`config.mk`:
```
export PLATFORM = ihp-sg13g2
export DESIGN_NAME = uart_rx_fifo
export DESIGN_NICKNAME = d
export VERILOG_FILES = /design/src/rtl/uart_rx_fifo.sv
export SDC_FILE = /design/constraint.sdc
export NUM_CORES = 1
export LEC_CHECK = 0
export BUFFER_PORTS_ARGS = -buffer_cell sg13g2_buf_4
export CELL_PAD_IN_SITES_DETAIL_PLACEMENT = 0
export CELL_PAD_IN_SITES_GLOBAL_PLACEMENT = 1
export CORE_ASPECT_RATIO = 1.75
export CORE_UTILIZATION = 40
export DETAILED_ROUTE_END_ITERATION = 8
export PLACE_DENSITY = 0.64
export SYNTH_ARGS = -nofsm -noshare
export SYNTH_HDL_FRONTEND = slang
export SYNTH_SLANG_ARGS = --single-unit
```
`constraint.sdc`:
```
create_clock -name clk -period 4.1 [get_ports clk]
set_clock_uncertainty 0.1 [all_clocks]
set_input_delay 0.205 -clock clk [delete_from_list [all_inputs] [get_ports clk]]
set_output_delay 0.205 -clock clk [all_outputs]
set_load 0.1 [all_outputs]
```
`src/rtl/uart_rx_fifo.sv`:
```
// Receive-side FWFT buffer behind uart_rx: stores byte plus error flags,
// drained by valid/ready, with level, threshold irq, overflow and drop status.
module uart_rx_fifo #(
  parameter int DEPTH = 16,
  parameter int AW    = 4
) (
  input  logic          clk,
  input  logic          rst,
  input  logic [7:0]    rx_data,
  input  logic          rx_new,
  input  logic          rx_err_crc,
  input  logic          rx_err_frame,
  input  logic          drop_err,
  input  logic          out_ready,
  output logic          out_valid,
  output logic [7:0]    out_data,
  output logic          out_err_crc,
  output logic          out_err_frame,
  output logic [AW:0]   count,
  output logic          full,
  input  logic [AW:0]   thr,
  output logic          thr_irq,
  output logic          overflow,
  input  logic          ovf_clr,
  output logic [7:0]    drop_cnt
);

  localparam logic [AW:0] FULL_CNT = (AW+1)'(DEPTH);

  logic [9:0]    mem_q [DEPTH];
  logic [AW-1:0] wr_ptr_q, wr_ptr_d;
  logic [AW-1:0] rd_ptr_q, rd_ptr_d;
  logic [AW:0]   count_q, count_d;
  logic          thr_irq_q, thr_irq_d;
  logic          ovf_q, ovf_d;
  logic [7:0]    drop_q, drop_d;
  logic          err, drop, pop, push, ovf_set;
  logic [9:0]    head;

  assign out_valid = (count_q != '0);
  assign full      = (count_q == FULL_CNT);
  assign count     = count_q;
  assign thr_irq   = thr_irq_q;
  assign overflow  = ovf_q;
  assign drop_cnt  = drop_q;

  assign head          = mem_q[rd_ptr_q];
  assign out_data      = out_valid ? head[7:0] : 8'h00;
  assign out_err_crc   = out_valid & head[8];
  assign out_err_frame = out_valid & head[9];

  always_comb begin
    err     = rx_err_crc | rx_err_frame;
    drop    = rx_new & drop_err & err;
    pop     = out_valid & out_ready;
    // a pop in the same cycle frees the slot a full FIFO needs
    push    = rx_new & ~drop & (~full | pop);
    ovf_set = rx_new & ~drop & full & ~pop;
  end

  always_comb begin
    wr_ptr_d = wr_ptr_q;
    rd_ptr_d = rd_ptr_q;
    count_d  = count_q;
    if (push) wr_ptr_d = wr_ptr_q + 1'b1;
    if (pop)  rd_ptr_d = rd_ptr_q + 1'b1;
    unique case ({push, pop})
      2'b10:   count_d = count_q + 1'b1;
      2'b01:   count_d = count_q - 1'b1;
      default: count_d = count_q;
    endcase
    thr_irq_d = (thr != '0) && (count_d >= thr);
  end

  always_comb begin
    ovf_d  = ovf_set | (ovf_q & ~ovf_clr);
    drop_d = drop_q;
    if (drop) begin
      if (ovf_clr)             drop_d = 8'h01;
      else if (drop_q != 8'hFF) drop_d = drop_q + 8'h01;
    end else if (ovf_clr) begin
      drop_d = 8'h00;
    end
  end

  always_ff @(posedge clk) begin
    if (rst) begin
      wr_ptr_q  <= '0;
      rd_ptr_q  <= '0;
      count_q   <= '0;
      thr_irq_q <= 1'b0;
      ovf_q     <= 1'b0;
      drop_q    <= 8'h00;
    end else begin
      wr_ptr_q  <= wr_ptr_d;
      rd_ptr_q  <= rd_ptr_d;
      count_q   <= count_d;
      thr_irq_q <= thr_irq_d;
      ovf_q     <= ovf_d;
      drop_q    <= drop_d;
    end
  end

  always_ff @(posedge clk) begin
    if (push && !rst)
      mem_q[wr_ptr_q] <= {rx_err_frame, rx_err_crc, rx_data};
  end

endmodule
```
# After elaboration in Yosys (flattened, before gate mapping)
# Memory sizes are Yosys's and may differ from the RTL's. A register that Yosys moved wholly into a read port is not among the register bits.
# Cells that the tools add are included.
classes:
  multipliers: 0
  eq_ne: 4
  order_cmp: 1
  n_div: 0
  addsub: 5
  shift: 0
  bitwise_logic: 17
  n_mux: 10
  n_reduce_logical: 8
ops:
  columns: ["op", "count"]
  rows:
  - ["8-bit two-way mux", 5]
  - ["1-bit AND", 10]
  - ["5-bit case mux with 2 select lines", 1]
  - ["5-bit nonzero test", 2]
  - ["4-bit by 1-bit adder with 4-bit output, second input constant", 2]
  - ["8-bit by 1-bit adder with 8-bit output, second input constant", 1]
  - ["4-bit two-way mux", 2]
  - ["8-bit inequality test, second input constant", 1]
  - ["5-bit by 1-bit adder with 5-bit output, second input constant", 1]
  - ["5-bit equality test, second input constant", 1]
  - ["5-bit >= comparator", 1]
  - ["5-bit by 1-bit subtractor with 5-bit output, second input constant", 1]
  - ["1-bit NOT", 4]
  - ["2-bit nonzero test", 2]
  - ["1-bit OR", 3]
  - ["2-bit by 1-bit equality test with 1-bit output, second input constant", 1]
  - ["2-bit equality test, second input constant", 1]
  - ["1-bit logical AND", 2]
  - ["1-bit two-way mux", 2]
  - ["2-bit AND reduction", 1]
  - ["1-bit zero test", 1]
totals:
  elab_cells: 52
  ram_bits: 160
  output_inout_bits: 27
  romBits: 0
  memories: 1
  in_bits: 21
  latch_bits: 0
  reg_bits: 23
memory_table:
  columns: ["name", "words", "word_bits", "read_ports", "rd_ports_with_merged_regs", "write_ports", "line_no", "rtl"]
  rows:
  - ["mem_q", 16, 10, 1, 1, 1, "30", "logic [9:0] mem_q [DEPTH];"]

# Depth between registers and ports, before layout
# Gate-level depths: netlist (run 1).
logic_depth:
  word_depth: 9
  mapped_depth: 12
  depth_no_buf: 7

# Worst setup path before layout (run 1)
# OpenSTA, ideal clock, no wires.
synth_path:
  kind: "flip-flop to output port"
  from: "register count_q[2], in the netlist count[2]"
  to: "output out_data[0]"
  stages_incl_launch_ff: 5
  t_arrival_ns: 1.816
  slack_ns: 1.979
  cell_sequence: "dfrbpq_1 -> buf_4 -> nor4_2 -> nand2_1 -> and2_1"
synth_between:
  elab_chain_len: 2
synth_rtl:
  columns: ["item", "line_no", "rtl"]
  rows:
  - ["from (decl)", "33", "logic [AW:0] count_q, count_d;"]
  - ["from (signal assigned)", "97", "count_q <= count_d;"]
  - ["5-bit nonzero test", "40", "assign out_valid = (count_q != '0);"]
  - ["via out_valid", "15", "output logic out_valid,"]
  - ["8-bit two-way mux", "48", "assign out_data = out_valid ? head[7:0] : 8'h00;"]
  - ["to (decl)", "16", "output logic [7:0] out_data,"]
# The timed path passes the listed nets, and every way through them passes these cells.

# Worst setup path after layout (run 1)
layout_path:
  from: "input rx_err_frame"
  to: "memory mem_q[13][0]"
layout_between:
  elab_chain_len: 8
layout_rtl:
  columns: ["item", "line_no", "rtl"]
  rows:
  - ["from (decl)", "12", "input logic rx_err_frame,"]
  - ["1-bit OR", "53", "err = rx_err_crc | rx_err_frame;"]
  - ["1-bit AND", "54", "drop = rx_new & drop_err & err;"]
  - ["1-bit NOT", "57", "push = rx_new & ~drop & (~full | pop);"]
  - ["1-bit AND (2 in a row)", "57", null]
  - ["1-bit logical AND", "105", "if (push && !rst)"]
  - ["1-bit two-way mux", "105", null]
  - ["1-bit two-way mux (not written as such)", "106", "mem_q[wr_ptr_q] <= {rx_err_frame, rx_err_crc, rx_data};"]
  - ["to (decl)", "30", null]
# No other way between the ends.

==> impl_metrics.env, run 1 <==
export IMPL_register_area_sq_um=9161
export IMPL_wirelength_um=31630
export IMPL_postSynthCellCount=640
export IMPL_arrival_ps=2670
export IMPL_synth_area_per_cell_sq_um=25.69
export IMPL_fin_hold_ws_ps=78.39
export IMPL_setup_tns_ps=0
export IMPL_first_iter_violations=255
export IMPL_synthToLayoutAreaGrowth_pct=20.90
export IMPL_core_footprint_sq_um=40390
export IMPL_power_density_cell_area_nw_per_um2=247.6
export IMPL_design_portCount=48
export IMPL_grt_max_degree=17
export IMPL_timing_critical_path_max_delay_family="simple AND/OR/NAND/NOR gates"
export IMPL_routed_via_density=5.914
export IMPL_floorplan_die_height_um=303.2
export IMPL_overflow=0
export IMPL_total_power_mw=4.922
export IMPL_antenna_violating_nets_post_route=0
export IMPL_crit_type="input port to register"
export IMPL_wire_length_of_the_first_global_routing_pass_um=47770
export IMPL_violated_checks="max-fanout violations"
export IMPL_hold_class="input port to register"
export IMPL_synth_ff_latch_count=187
export IMPL_fp_dieW_um=188.2
export IMPL_hold_path_cell_count=5
export IMPL_postCtsHoldBufs=12
export IMPL_detailroute_via_count=5524
export IMPL_ir_worst_vdd_v=0.002035
export IMPL_placement_cell_area_sq_um=18150
export IMPL_setup_slack_after_layout_ps=1585
export IMPL_crit_fanout=8
export IMPL_finalInstanceArea_sq_um=19870
export IMPL_finalNonFillerCells=934
export IMPL_fanout_violations=1
export IMPL_maxClockFrequency_mhz=397.7
export IMPL_cap_viol_max_count=0
export IMPL_dp_hpwl_um=24100
export IMPL_clock_tree_root_cell="sg13g2_buf_8"
export IMPL_num_rows=70
export IMPL_netlist_top_cell_by_area="sg13g2_dfrbpq_1"
export IMPL_timing_final_hold_violations=0
export IMPL_fill_cells=2198
export IMPL_count_leader_synth="sg13g2_dfrbpq_1"
export IMPL_hold_path_end="drop_cnt[0]"
export IMPL_initial_cell_density_of_the_core_pct=40.70
export IMPL_ctsLongestPathBuffers=3
export IMPL_cts_tree="built"
export IMPL_r2r_start="count[3]"
export IMPL_cts_repair_timing_setup_buffer_count=0
export IMPL_prevailing_post_synth_register_cell="sg13g2_dfrbpq_1"
export IMPL_cp_data_required_time_ps=4250
export IMPL_ys_warn_count=1
export IMPL_worst_r2r_cell_count=8
export IMPL_mappedNetlistArea_sq_um=16440
export IMPL_floorplan_die_area_sq_um=57070
export IMPL_synth_top_area_share_pct=55.73
export IMPL_worst_hold_startpoint="rx_new"
export IMPL_worst_slew_pin_slew_ps=540.2
export IMPL_cpMostUsedCell="sg13g2_o21ai_1"
export IMPL_startpoint_type="input port"
export IMPL_synth_distinct_cells=35
export IMPL_finish_utilization_pct=49.21
export IMPL_reg2reg_to="mem_q[14][3]"
export IMPL_dpl_worst_slack_ps=1565
export IMPL_setup_viol=0
export IMPL_drt_pre_antenna_iters=6
export IMPL_synth_seq_area_share_pct=55.73
export IMPL_cts_resized_gates=0
export IMPL_final_layout_size_suffix_gt1_share_pct=11.56
export IMPL_critical_path_slowest_cell="sg13g2_nand3_1"
export IMPL_drv_slew=0
export IMPL_post_route_min_period_ps=2515
export IMPL_fin_crit_sh_pct=61.33
export IMPL_residual_drc=0
export IMPL_largest_cells_by_area_after_synthesis="sg13g2_dfrbpq_1, sg13g2_mux2_1, sg13g2_mux4_1"
export IMPL_critPathMaxStageDelay_ps=490
export IMPL_n_antenna_cell=0
export IMPL_cts_sinks=187
export IMPL_path_clk_slew_ps=30
export IMPL_synth_top_cells_by_count="sg13g2_dfrbpq_1, sg13g2_mux2_1, sg13g2_mux4_1"
export IMPL_worst_relative_slew_slack_pct=78.45
export IMPL_port_buffers=47
export IMPL_grtUsageTotal_pct=7.599
export IMPL_detail_route_wl_per_cell_um=33.86
export IMPL_end_kind="register"
export IMPL_nNetsFinal=952
export IMPL_cts_buffers_inserted=49
export IMPL_power_leakage_nw=1412
export IMPL_rsz0062_at_grt="false"
export IMPL_antenna_found_initial=0
export IMPL_multiInputGateArea_sq_um=6457
export IMPL_outcome="finished, violations left"
export IMPL_critPathBufInv=3
export IMPL_via_count_of_the_first_global_routing_pass=6132
export IMPL_h_tree_levels=5
export IMPL_worstSkewPairLatency_ps=370
export IMPL_tap_cell_count=0
export IMPL_crit_chain="dlygate4sd3_1 -> buf_4 -> o21ai_1 -> and2_2 -> o21ai_1 -> nor4_2 -> nand3_1 -> buf_1 -> mux2_1"
export IMPL_reg2reg_slack_ps=1820
export IMPL_placed_cells_incl_taps=868
export IMPL_gp_routability_congestion=0.4773
worst register-to-register path, stage by stage (launching register included):
cell and delay (ps):
sg13g2_dfrbpq_1 240, sg13g2_nor4_2 280, sg13g2_nand2_1 190, sg13g2_o21ai_1 380, sg13g2_nor3_2 100, sg13g2_and2_2 130
sg13g2_nand3_1 120, sg13g2_buf_1 360, sg13g2_mux2_1 250
kinds of logic after synthesis:
| group | Yosys count | synth area share (%) |
|---|---|---|
| multiplexers | 212 | 29.23 |
| flip-flops | 187 | 55.73 |
| buffers and inverters | 75 | 4.945 |
| AND/OR/NAND/NOR | 117 | 6.523 |
| XOR/XNOR | 16 | 1.413 |
| AO/OA/AOI/OAI | 32 | 2.118 |
| other | 1 | 0.04415 |
sequential cells by signal, indices dropped and copies added, names as in the netlist, named ones only:
register,count
thr_irq,1
wr_ptr_q,4
overflow,1
drop_cnt,8
mem_q,160
count,5
rd_ptr_q,4
layout make-up:
type,instances,share of cell area [%]
multi-input combinational,377,32.49
clock buffer,49,7.568
sequential,187,46.09
inverter,11,0.3013
clock inverter,5,0.1369
tie,187,6.829
timing repair buffer,118,6.582
layout by cell type, fill, tap and decap left out, drive strengths merged:
master | netlist | layout
a21o | 5 | 5
a21oi | 13 | 13
a221oi | 4 | 4
a22oi | 4 | 4
and2 | 14 | 14
and3 | 1 | 1
and4 | 2 | 2
buf | 64 | 155
dfrbpq | 187 | 187
dlygate4sd3 | 0 | 12
inv | 11 | 16
mux2 | 164 | 164
mux4 | 48 | 48
nand2 | 20 | 20
nand2b | 3 | 3
nand3 | 9 | 9
nand3b | 4 | 4
nand4 | 7 | 7
nor2 | 33 | 33
nor2b | 7 | 7
nor3 | 7 | 7
nor4 | 3 | 3
o21ai | 6 | 6
or2 | 7 | 7
tiehi | 1 | 187
xnor2 | 9 | 9
xor2 | 7 | 7
how the worst max path moves through the flow:
stage / endpoint / cells after the start / slack (ps) / start
final: mem_q[13][0] / 9 / 1590 / rx_err_frame
after global routing: mem_q[13][0] / 9 / 1440 / rx_err_frame
after CTS: out_data[0] / 7 / 1580 / register
after detailed placement: mem_q[13][0] / 8 / 1570 / rx_err_frame
after global placement: mem_q[13][0] / 8 / 1610 / rx_err_frame
after floorplan: out_data[0] / 4 / 1980 / count[2]
metal layers:
layer   up-vias  routed length, um  global-route usage (%)
Metal1     2903                  -                       -
Metal2     2585              18820                   21.02
Metal3       36              12480                   10.48
Metal4        0                333                 0.09272
Metal5        -                  0                       0
report_power, final:
part           total (mW)  switching, mW  internal, mW
clock                1.74          0.574          1.16
combinational       0.500          0.266         0.234
sequential           2.68         0.0506          2.63
(Power assumes the default switching activity.)
==> run 2: changes to the inputs <==
==> constraint.sdc (replaced) <==
create_clock -name clk -period 2.6 [get_ports clk]
set_clock_uncertainty 0.1 [all_clocks]
set_input_delay 0.13 -clock clk [delete_from_list [all_inputs] [get_ports clk]]
set_output_delay 0.13 -clock clk [all_outputs]
set_load 0.1 [all_outputs]
==> run 2 against run 1 <==
  * The run still ends with max-fanout violations unresolved
  * Largest power group unchanged
  * Largest cell class unchanged
  * Combinational power grew 58%
  * Global-route usage fell by 0.088 points
  * Sequential share of layout area shrank 0.20 points
==> impl_metrics.env, run 2 (synthesis results as in run 1) <==
export IMPL_hold_class="input port to register"
export IMPL_cts_tree="built"
export IMPL_overflow=0
export IMPL_fin_crit_sh_pct=83.28
export IMPL_detailroute_via_count=5469
export IMPL_nNetsFinal=956
export IMPL_final_layout_size_suffix_gt1_share_pct=12.69
export IMPL_power_leakage_nw=1405
export IMPL_startpoint_type="register"
export IMPL_routed_via_density=5.830
export IMPL_maxClockFrequency_mhz=461.8
export IMPL_p_clk_share_pct=35.2
export IMPL_num_rows=70
export IMPL_route_metal4_wl_um=499
export IMPL_timing_final_hold_violations=0
export IMPL_ir_worst_vdd_v=0.005110
export IMPL_setup_tns_ps=0
export IMPL_port_buffers=47
export IMPL_detail_route_wl_per_cell_um=33.08
export IMPL_n_antenna_cell=0
export IMPL_clock_tree_root_cell="sg13g2_buf_8"
export IMPL_cts_sinks=187
export IMPL_layout_common_cells="sg13g2_dfrbpq_1, sg13g2_tiehi, sg13g2_mux2_1, sg13g2_buf_4"
export IMPL_worst_slew_pin_slew_ps=646.1
export IMPL_wirelength_um=31030
export IMPL_drt_pre_antenna_iters=4
export IMPL_finish_utilization_pct=49.43
export IMPL_fill_cells=2228
export IMPL_crit_fanout=8
export IMPL_dr_wl_metal3_um=11910
export IMPL_antenna_found_initial=0
export IMPL_cp_data_required_time_ps=2370
export IMPL_floorplan_die_area_sq_um=57070
export IMPL_first_iter_violations=255
export IMPL_gp_routability_congestion=0.4759
export IMPL_antenna_violating_nets_post_route=0
export IMPL_arrival_ps=1940
export IMPL_setup_viol=0
export IMPL_grtUsageTotal_pct=7.511
export IMPL_violated_checks="max-fanout violations"
export IMPL_wire_length_of_the_first_global_routing_pass_um=47200
export IMPL_sequentialPowerShare_pct=54.6
export IMPL_cts_buffers_inserted=49
export IMPL_floorplan_die_height_um=303.2
export IMPL_ctsLongestPathBuffers=3
export IMPL_residual_drc=0
export IMPL_fp_dieW_um=188.2
export IMPL_dp_hpwl_um=23310
export IMPL_synthToLayoutAreaGrowth_pct=21.43
export IMPL_detail_route_wirelength_metal2_um=18620
export IMPL_p_comb_share_pct=10.2
export IMPL_regMostFlops="mem_q"
export IMPL_crit_type="register to output port"
export IMPL_intPower_mw=6.358
export IMPL_power_switching_share_pct=17.91
export IMPL_largest_register_ffs=160
export IMPL_tap_cell_count=0
export IMPL_cap_viol_max_count=0
export IMPL_fanout_violations=1
export IMPL_rsz0062_at_grt="false"
export IMPL_via_count_of_the_first_global_routing_pass=6081
export IMPL_grt_max_degree=17
export IMPL_drv_slew=0
export IMPL_end_kind="output port"
export IMPL_path_clk_slew_ps=30
export IMPL_worstSkewPairLatency_ps=380
export IMPL_post_route_min_period_ps=2165
export IMPL_h_tree_levels=5
export IMPL_switching_power_mw=1.387
export IMPL_power_density_cell_area_nw_per_um2=388.1
export IMPL_design_portCount=48
export IMPL_outcome="finished, violations left"
export IMPL_initial_cell_density_of_the_core_pct=40.70
export IMPL_worst_relative_slew_slack_pct=74.23
export IMPL_core_footprint_sq_um=40390
-- run 2: layout make-up --
| cell class | instances | area (sq um) | share of cell area, % |
|---|---|---|---|
| inverters | 11 | 59.88 | 0.2999 |
| repair buffers | 122 | 1395 | 6.990 |
| flip-flops and latches | 187 | 9161 | 45.89 |
| multi-input cells | 377 | 6457 | 32.35 |
| clock inverters | 5 | 27.22 | 0.1363 |
| clock buffers | 49 | 1504 | 7.535 |
| tie cells | 187 | 1357 | 6.799 |
-- run 2: worst paths after layout --
| kind | start | endpoint | slack (ps) | cells after the start |
|---|---|---|---|---|
| max reg2reg | count[3] | mem_q[10][3] | 530 | 8 |
| min reg2reg | mem_q[7][1] | mem_q[7][1] | 220 | 1 |
| max | register | out_err_crc | 430 | 6 |
| min | rx_data[6] | mem_q[5][6] | 40 | 3 |
-- run 2: power groups by stage --
| stage | Sequential (mW) | Clock [mW] | Combinational, mW |
|---|---|---|---|
| 6_report | 4.23 | 2.73 | 0.790 |
| 5_1_grt | 4.24 | 2.88 | 0.853 |
| 4_1_cts | 4.23 | 2.76 | 0.799 |
| 3_5_place_dp | 4.27 | 0 | 0.779 |
| 3_3_place_gp | 4.26 | 0 | 0.775 |
| 2_1_floorplan | 4.25 | 0 | 0.584 |
-- run 2: repair_timing --
action,4_1_cts,5_1_grt
endpoints found under the hold margin,48,0
setup buffers,0,0
hold buffers,15,0
setup endpoints to repair,0,0
gates resized for setup,0,0
-- run 2: critical path, stage by stage, from the launching register on --
cell             delay [ps]
sg13g2_dfrbpq_1         420
sg13g2_buf_4            280
sg13g2_buf_1            170
sg13g2_mux4_1           250
sg13g2_mux4_1           190
sg13g2_and2_1            90
sg13g2_buf_4            140
-- run 2: per-stage QoR --
step	total power, mW	instance area (sq um)	hold WS (ps)	setup WS (ps)	std cells
2_1_floorplan	4.834	17790	146.9	553.7	826
4_1_cts	7.792	19960	9.088	326.5	938
6_report	7.747	19960	42.17	434.6	938
3_5_place_dp	5.045	18190	209.3	495.3	869
3_3_place_gp	5.034	18190	208.1	554.6	869
5_1_grt	7.979	19960	30.97	211.2	938
-- run 2: layer usage --
metal / part of all wire, % / track usage [%] / vias up
Metal2: 60 / 20.51 / 2514
Metal1: - / - / 2905
Metal5: 0 / 0 / -
Metal3: 38 / 10.36 / 50
Metal4: 1.6 / 0.3554 / 0
==> run 3: changes to the inputs <==
--- a/config.mk
+++ b/config.mk
@@ -5,13 +5,14 @@
 export SDC_FILE = /design/constraint.sdc
 export NUM_CORES = 1
 export LEC_CHECK = 0
+export ABC_AREA = 1
 export BUFFER_PORTS_ARGS = -buffer_cell sg13g2_buf_4
 export CELL_PAD_IN_SITES_DETAIL_PLACEMENT = 0
 export CELL_PAD_IN_SITES_GLOBAL_PLACEMENT = 1
 export CORE_ASPECT_RATIO = 1.75
 export CORE_UTILIZATION = 40
 export DETAILED_ROUTE_END_ITERATION = 8
-export PLACE_DENSITY = 0.64
+export PLACE_DENSITY = 0.68
 export SYNTH_ARGS = -nofsm -noshare
 export SYNTH_HDL_FRONTEND = slang
 export SYNTH_SLANG_ARGS = --single-unit
==> constraint.sdc (replaced) <==
create_clock -name clk -period 2.18 [get_ports clk]
set_clock_uncertainty 0.1 [all_clocks]
set_input_delay 0.109 -clock clk [delete_from_list [all_inputs] [get_ports clk]]
set_output_delay 0.109 -clock clk [all_outputs]
set_load 0.1 [all_outputs]
==> run 3 against run 2 <==
  * The run still ends with max-fanout violations unresolved
  * Total power up 42%
  * Largest cell class unchanged
  * Critical path type is now register to register
  * Critical endpoint is now thr_irq
  * Utilization up 1.8 points
  * Die area up 0.50%
==> impl_metrics.env, run 3 <==
export IMPL_outcome="finished, violations left"
export IMPL_violated_checks="max-fanout violations"
export IMPL_routed_via_density=5.571
export IMPL_floorplan_die_height_um=304.0
export IMPL_detail_route_wl_per_cell_um=24.10
export IMPL_startpoint="count[0]"
export IMPL_worstSkewPairLatency_ps=370
export IMPL_cts_buffers_inserted=49
export IMPL_groute_layer_metal3_usage_pct=11.23
export IMPL_antenna_found_initial=0
export IMPL_power_leakage_nw=1330
export IMPL_metal4_usage_pct=0.2472
export IMPL_gp_routability_congestion=0.4997
export IMPL_path_depth=13
export IMPL_n_antenna_cell=0
export IMPL_post_route_min_period_ps=2011
export IMPL_layout_common_cells="sg13g2_o21ai_1, sg13g2_nand2_1, sg13g2_dfrbpq_1, sg13g2_tiehi, sg13g2_inv_1"
export IMPL_finish_utilization_pct=51.22
export IMPL_fp_dieW_um=188.7
export IMPL_floorplan_die_area_sq_um=57350
export IMPL_grtUsageTotal_pct=8.165
export IMPL_synth_top_cells_by_count="sg13g2_o21ai_1, sg13g2_nand2_1, sg13g2_dfrbpq_1"
export IMPL_synth_area_per_cell_sq_um=15.44
export IMPL_maxClockFrequency_mhz=497.3
export IMPL_end_kind="register"
export IMPL_rsz0062_at_grt="false"
export IMPL_setup_worst_path_end="thr_irq"
export IMPL_wire_length_of_the_first_global_routing_pass_um=53110
export IMPL_regMostFlops="mem_q"
export IMPL_ctsLongestPathBuffers=3
export IMPL_prevailing_post_synth_register_cell="sg13g2_dfrbpq_1"
export IMPL_grt_max_degree=17
export IMPL_mappedNetlistArea_sq_um=16530
export IMPL_fin_hold_ws_ps=56.34
export IMPL_setup_tns_ps=0
export IMPL_worst_slew_pin_slew_ps=319.1
export IMPL_reg2reg_slack_ps=170
export IMPL_largest_register_ffs=160
export IMPL_worst_r2r_cell_count=13
export IMPL_h_tree_levels=5
export IMPL_crit_chain="nor2_2 -> nand3_1 -> nand2_2 -> nor2_2 -> xnor2_1 -> nor2_2 -> nand3_1 -> buf_4 -> nand3_1 -> nand2_2 -> a21oi_1 -> dlygate4sd3_1 -> a21oi_2"
export IMPL_ys_warn_count=1
export IMPL_cp_data_required_time_ps=2330
export IMPL_crit_fanout=6
export IMPL_largest_cells_by_area_after_synthesis="sg13g2_dfrbpq_1, sg13g2_o21ai_1, sg13g2_nand2_1"
export IMPL_postSynthCellCount=1071
export IMPL_critPathBufInv=2
export IMPL_timing_final_hold_violations=0
export IMPL_synth_seq_area_share_pct=55.40
export IMPL_design_portCount=48
export IMPL_clock_tree_root_cell="sg13g2_buf_8"
export IMPL_setup_slack_after_layout_ps=169.1
export IMPL_netlist_top_cell_by_area="sg13g2_dfrbpq_1"
export IMPL_synth_ff_latch_count=187
export IMPL_dp_hpwl_um=26580
export IMPL_cts_sinks=187
export IMPL_nNetsFinal=1434
export IMPL_synth_top_area_share_pct=55.40
export IMPL_critPathMaxStageDelay_ps=390
export IMPL_wirelength_um=34120
export IMPL_power_density_cell_area_nw_per_um2=530.1
export IMPL_reg2reg_to="thr_irq"
export IMPL_synth_distinct_cells=25
export IMPL_hold_class="input port to register"
export IMPL_dpl_worst_slack_ps=331.4
export IMPL_initial_cell_density_of_the_core_pct=40.81
export IMPL_tap_cell_count=0
export IMPL_synthToLayoutAreaGrowth_pct=25.50
export IMPL_detailroute_via_count=7889
export IMPL_startpoint_type="register"
export IMPL_timing_critical_path_max_delay_family="simple AND/OR/NAND/NOR gates"
export IMPL_groute_layer_metal2_usage_pct=22.48
export IMPL_cts_tree="built"
export IMPL_overflow=0
export IMPL_first_iter_violations=369
export IMPL_path_clk_slew_ps=30
export IMPL_final_layout_size_suffix_gt1_share_pct=9.675
export IMPL_critical_path_slowest_cell="sg13g2_dlygate4sd3_1"
export IMPL_total_power_mw=11.00
export IMPL_final_common_cell="sg13g2_o21ai_1"
export IMPL_count_leader_synth="sg13g2_o21ai_1"
export IMPL_core_footprint_sq_um=40520
export IMPL_worst_relative_slew_slack_pct=87.28
export IMPL_arrival_ps=2170
export IMPL_setup_viol=0
export IMPL_grt_busiest_layer="Metal2"
export IMPL_cap_viol_max_count=0
export IMPL_drv_slew=0
export IMPL_fanout_violations=1
export IMPL_ir_worst_vdd_v=0.009748
export IMPL_via_count_of_the_first_global_routing_pass=8051
export IMPL_num_rows=70
export IMPL_r2r_start="count[0]"
export IMPL_fin_crit_sh_pct=92.24
export IMPL_residual_drc=0
export IMPL_drt_pre_antenna_iters=4
export IMPL_port_buffers=47
export IMPL_antenna_violating_nets_post_route=0
export IMPL_crit_type="register to register"
==> run 3: cell types whose count changed in the layout (fill, tap and decap cells not counted), moves of 50 or more <==
cell | before | now
sg13g2_o21ai_1 | 6 | 247
sg13g2_nand2_1 | 20 | 207
sg13g2_mux2_1 | 164 | 0
sg13g2_inv_1 | 16 | 107
sg13g2_a21oi_1 | 11 | 101
sg13g2_buf_1 | 48 | 98
==> run 3: cells by family (layout without fill, tap and decap cells) <==
family,after synthesis,after routing,synth area share (%)
buffers and inverters,183,342,7.352
xor gates and xnor gates,2,2,0.1756
other,1,187,0.04389
and+or+nand+nor,309,309,14.79
DFF,187,187,55.40
AOI/OAI and AO/OA,389,389,22.23
==> run 3: area by class of cell <==
cell class	instances	area [sq um]
fillers	2409	19760
flip-flops and latches	187	9161
multi-input cells	700	6156
repair buffers	182	1961
clock buffers	49	1504
tie cells	187	1357
inverters	106	584.2
clock inverters	5	27.22
==> run 3: stage by stage <==
| stage | instance area, sq um | std cells |
|---|---|---|
| finish | 20750 | 1416 |
| detailed placement | 18820 | 1338 |
| CTS | 20710 | 1414 |
| floorplan | 17880 | 1257 |
| global placement | 18820 | 1338 |
| global route | 20750 | 1416 |
==> run 3: repair_timing <==
| action | in CTS | in global routing |
|---|---|---|
| setup buffers | 0 | 2 |
| resized for setup | 0 | 6 |
| hold buffers | 22 | 0 |
| endpoints found under the hold margin | 50 | 0 |
| endpoints found under the setup margin | 0 | 7 |
==> run 3: power by group <==
part | internal [mW] | switching, mW
logic | 0.822 | 1.79
registers | 5.01 | 0.116
clock network | 2.18 | 1.08
==> run 3: worst min-delay path by stage <==
stage                            from     endpoint  slack (ps)  cells past startpoint
after global routing         drop_err     overflow          50                      6
final                        drop_err     overflow          60                      6
after CTS                    drop_err     overflow          30                      6
after global placement    rd_ptr_q[3]  rd_ptr_q[3]         180                      1
after detailed placement  mem_q[8][0]  mem_q[8][0]         180                      2
after floorplan           rd_ptr_q[3]     register         160                      1
==> run 3: layer usage <==
metal | routed length (um) | up-vias
Metal1 | - | 4203
Metal2 | 19480 | 3546
Metal3 | 13110 | 138
Metal4 | 1517 | 2
Metal5 | 16 | -
==> run 3: worst min-delay path, stage by stage <==
cell            delay, ps
sg13g2_buf_4           60
sg13g2_inv_1           30
sg13g2_o21ai_1         90
sg13g2_inv_2           60
sg13g2_a22oi_1         70
sg13g2_nor2_1          50
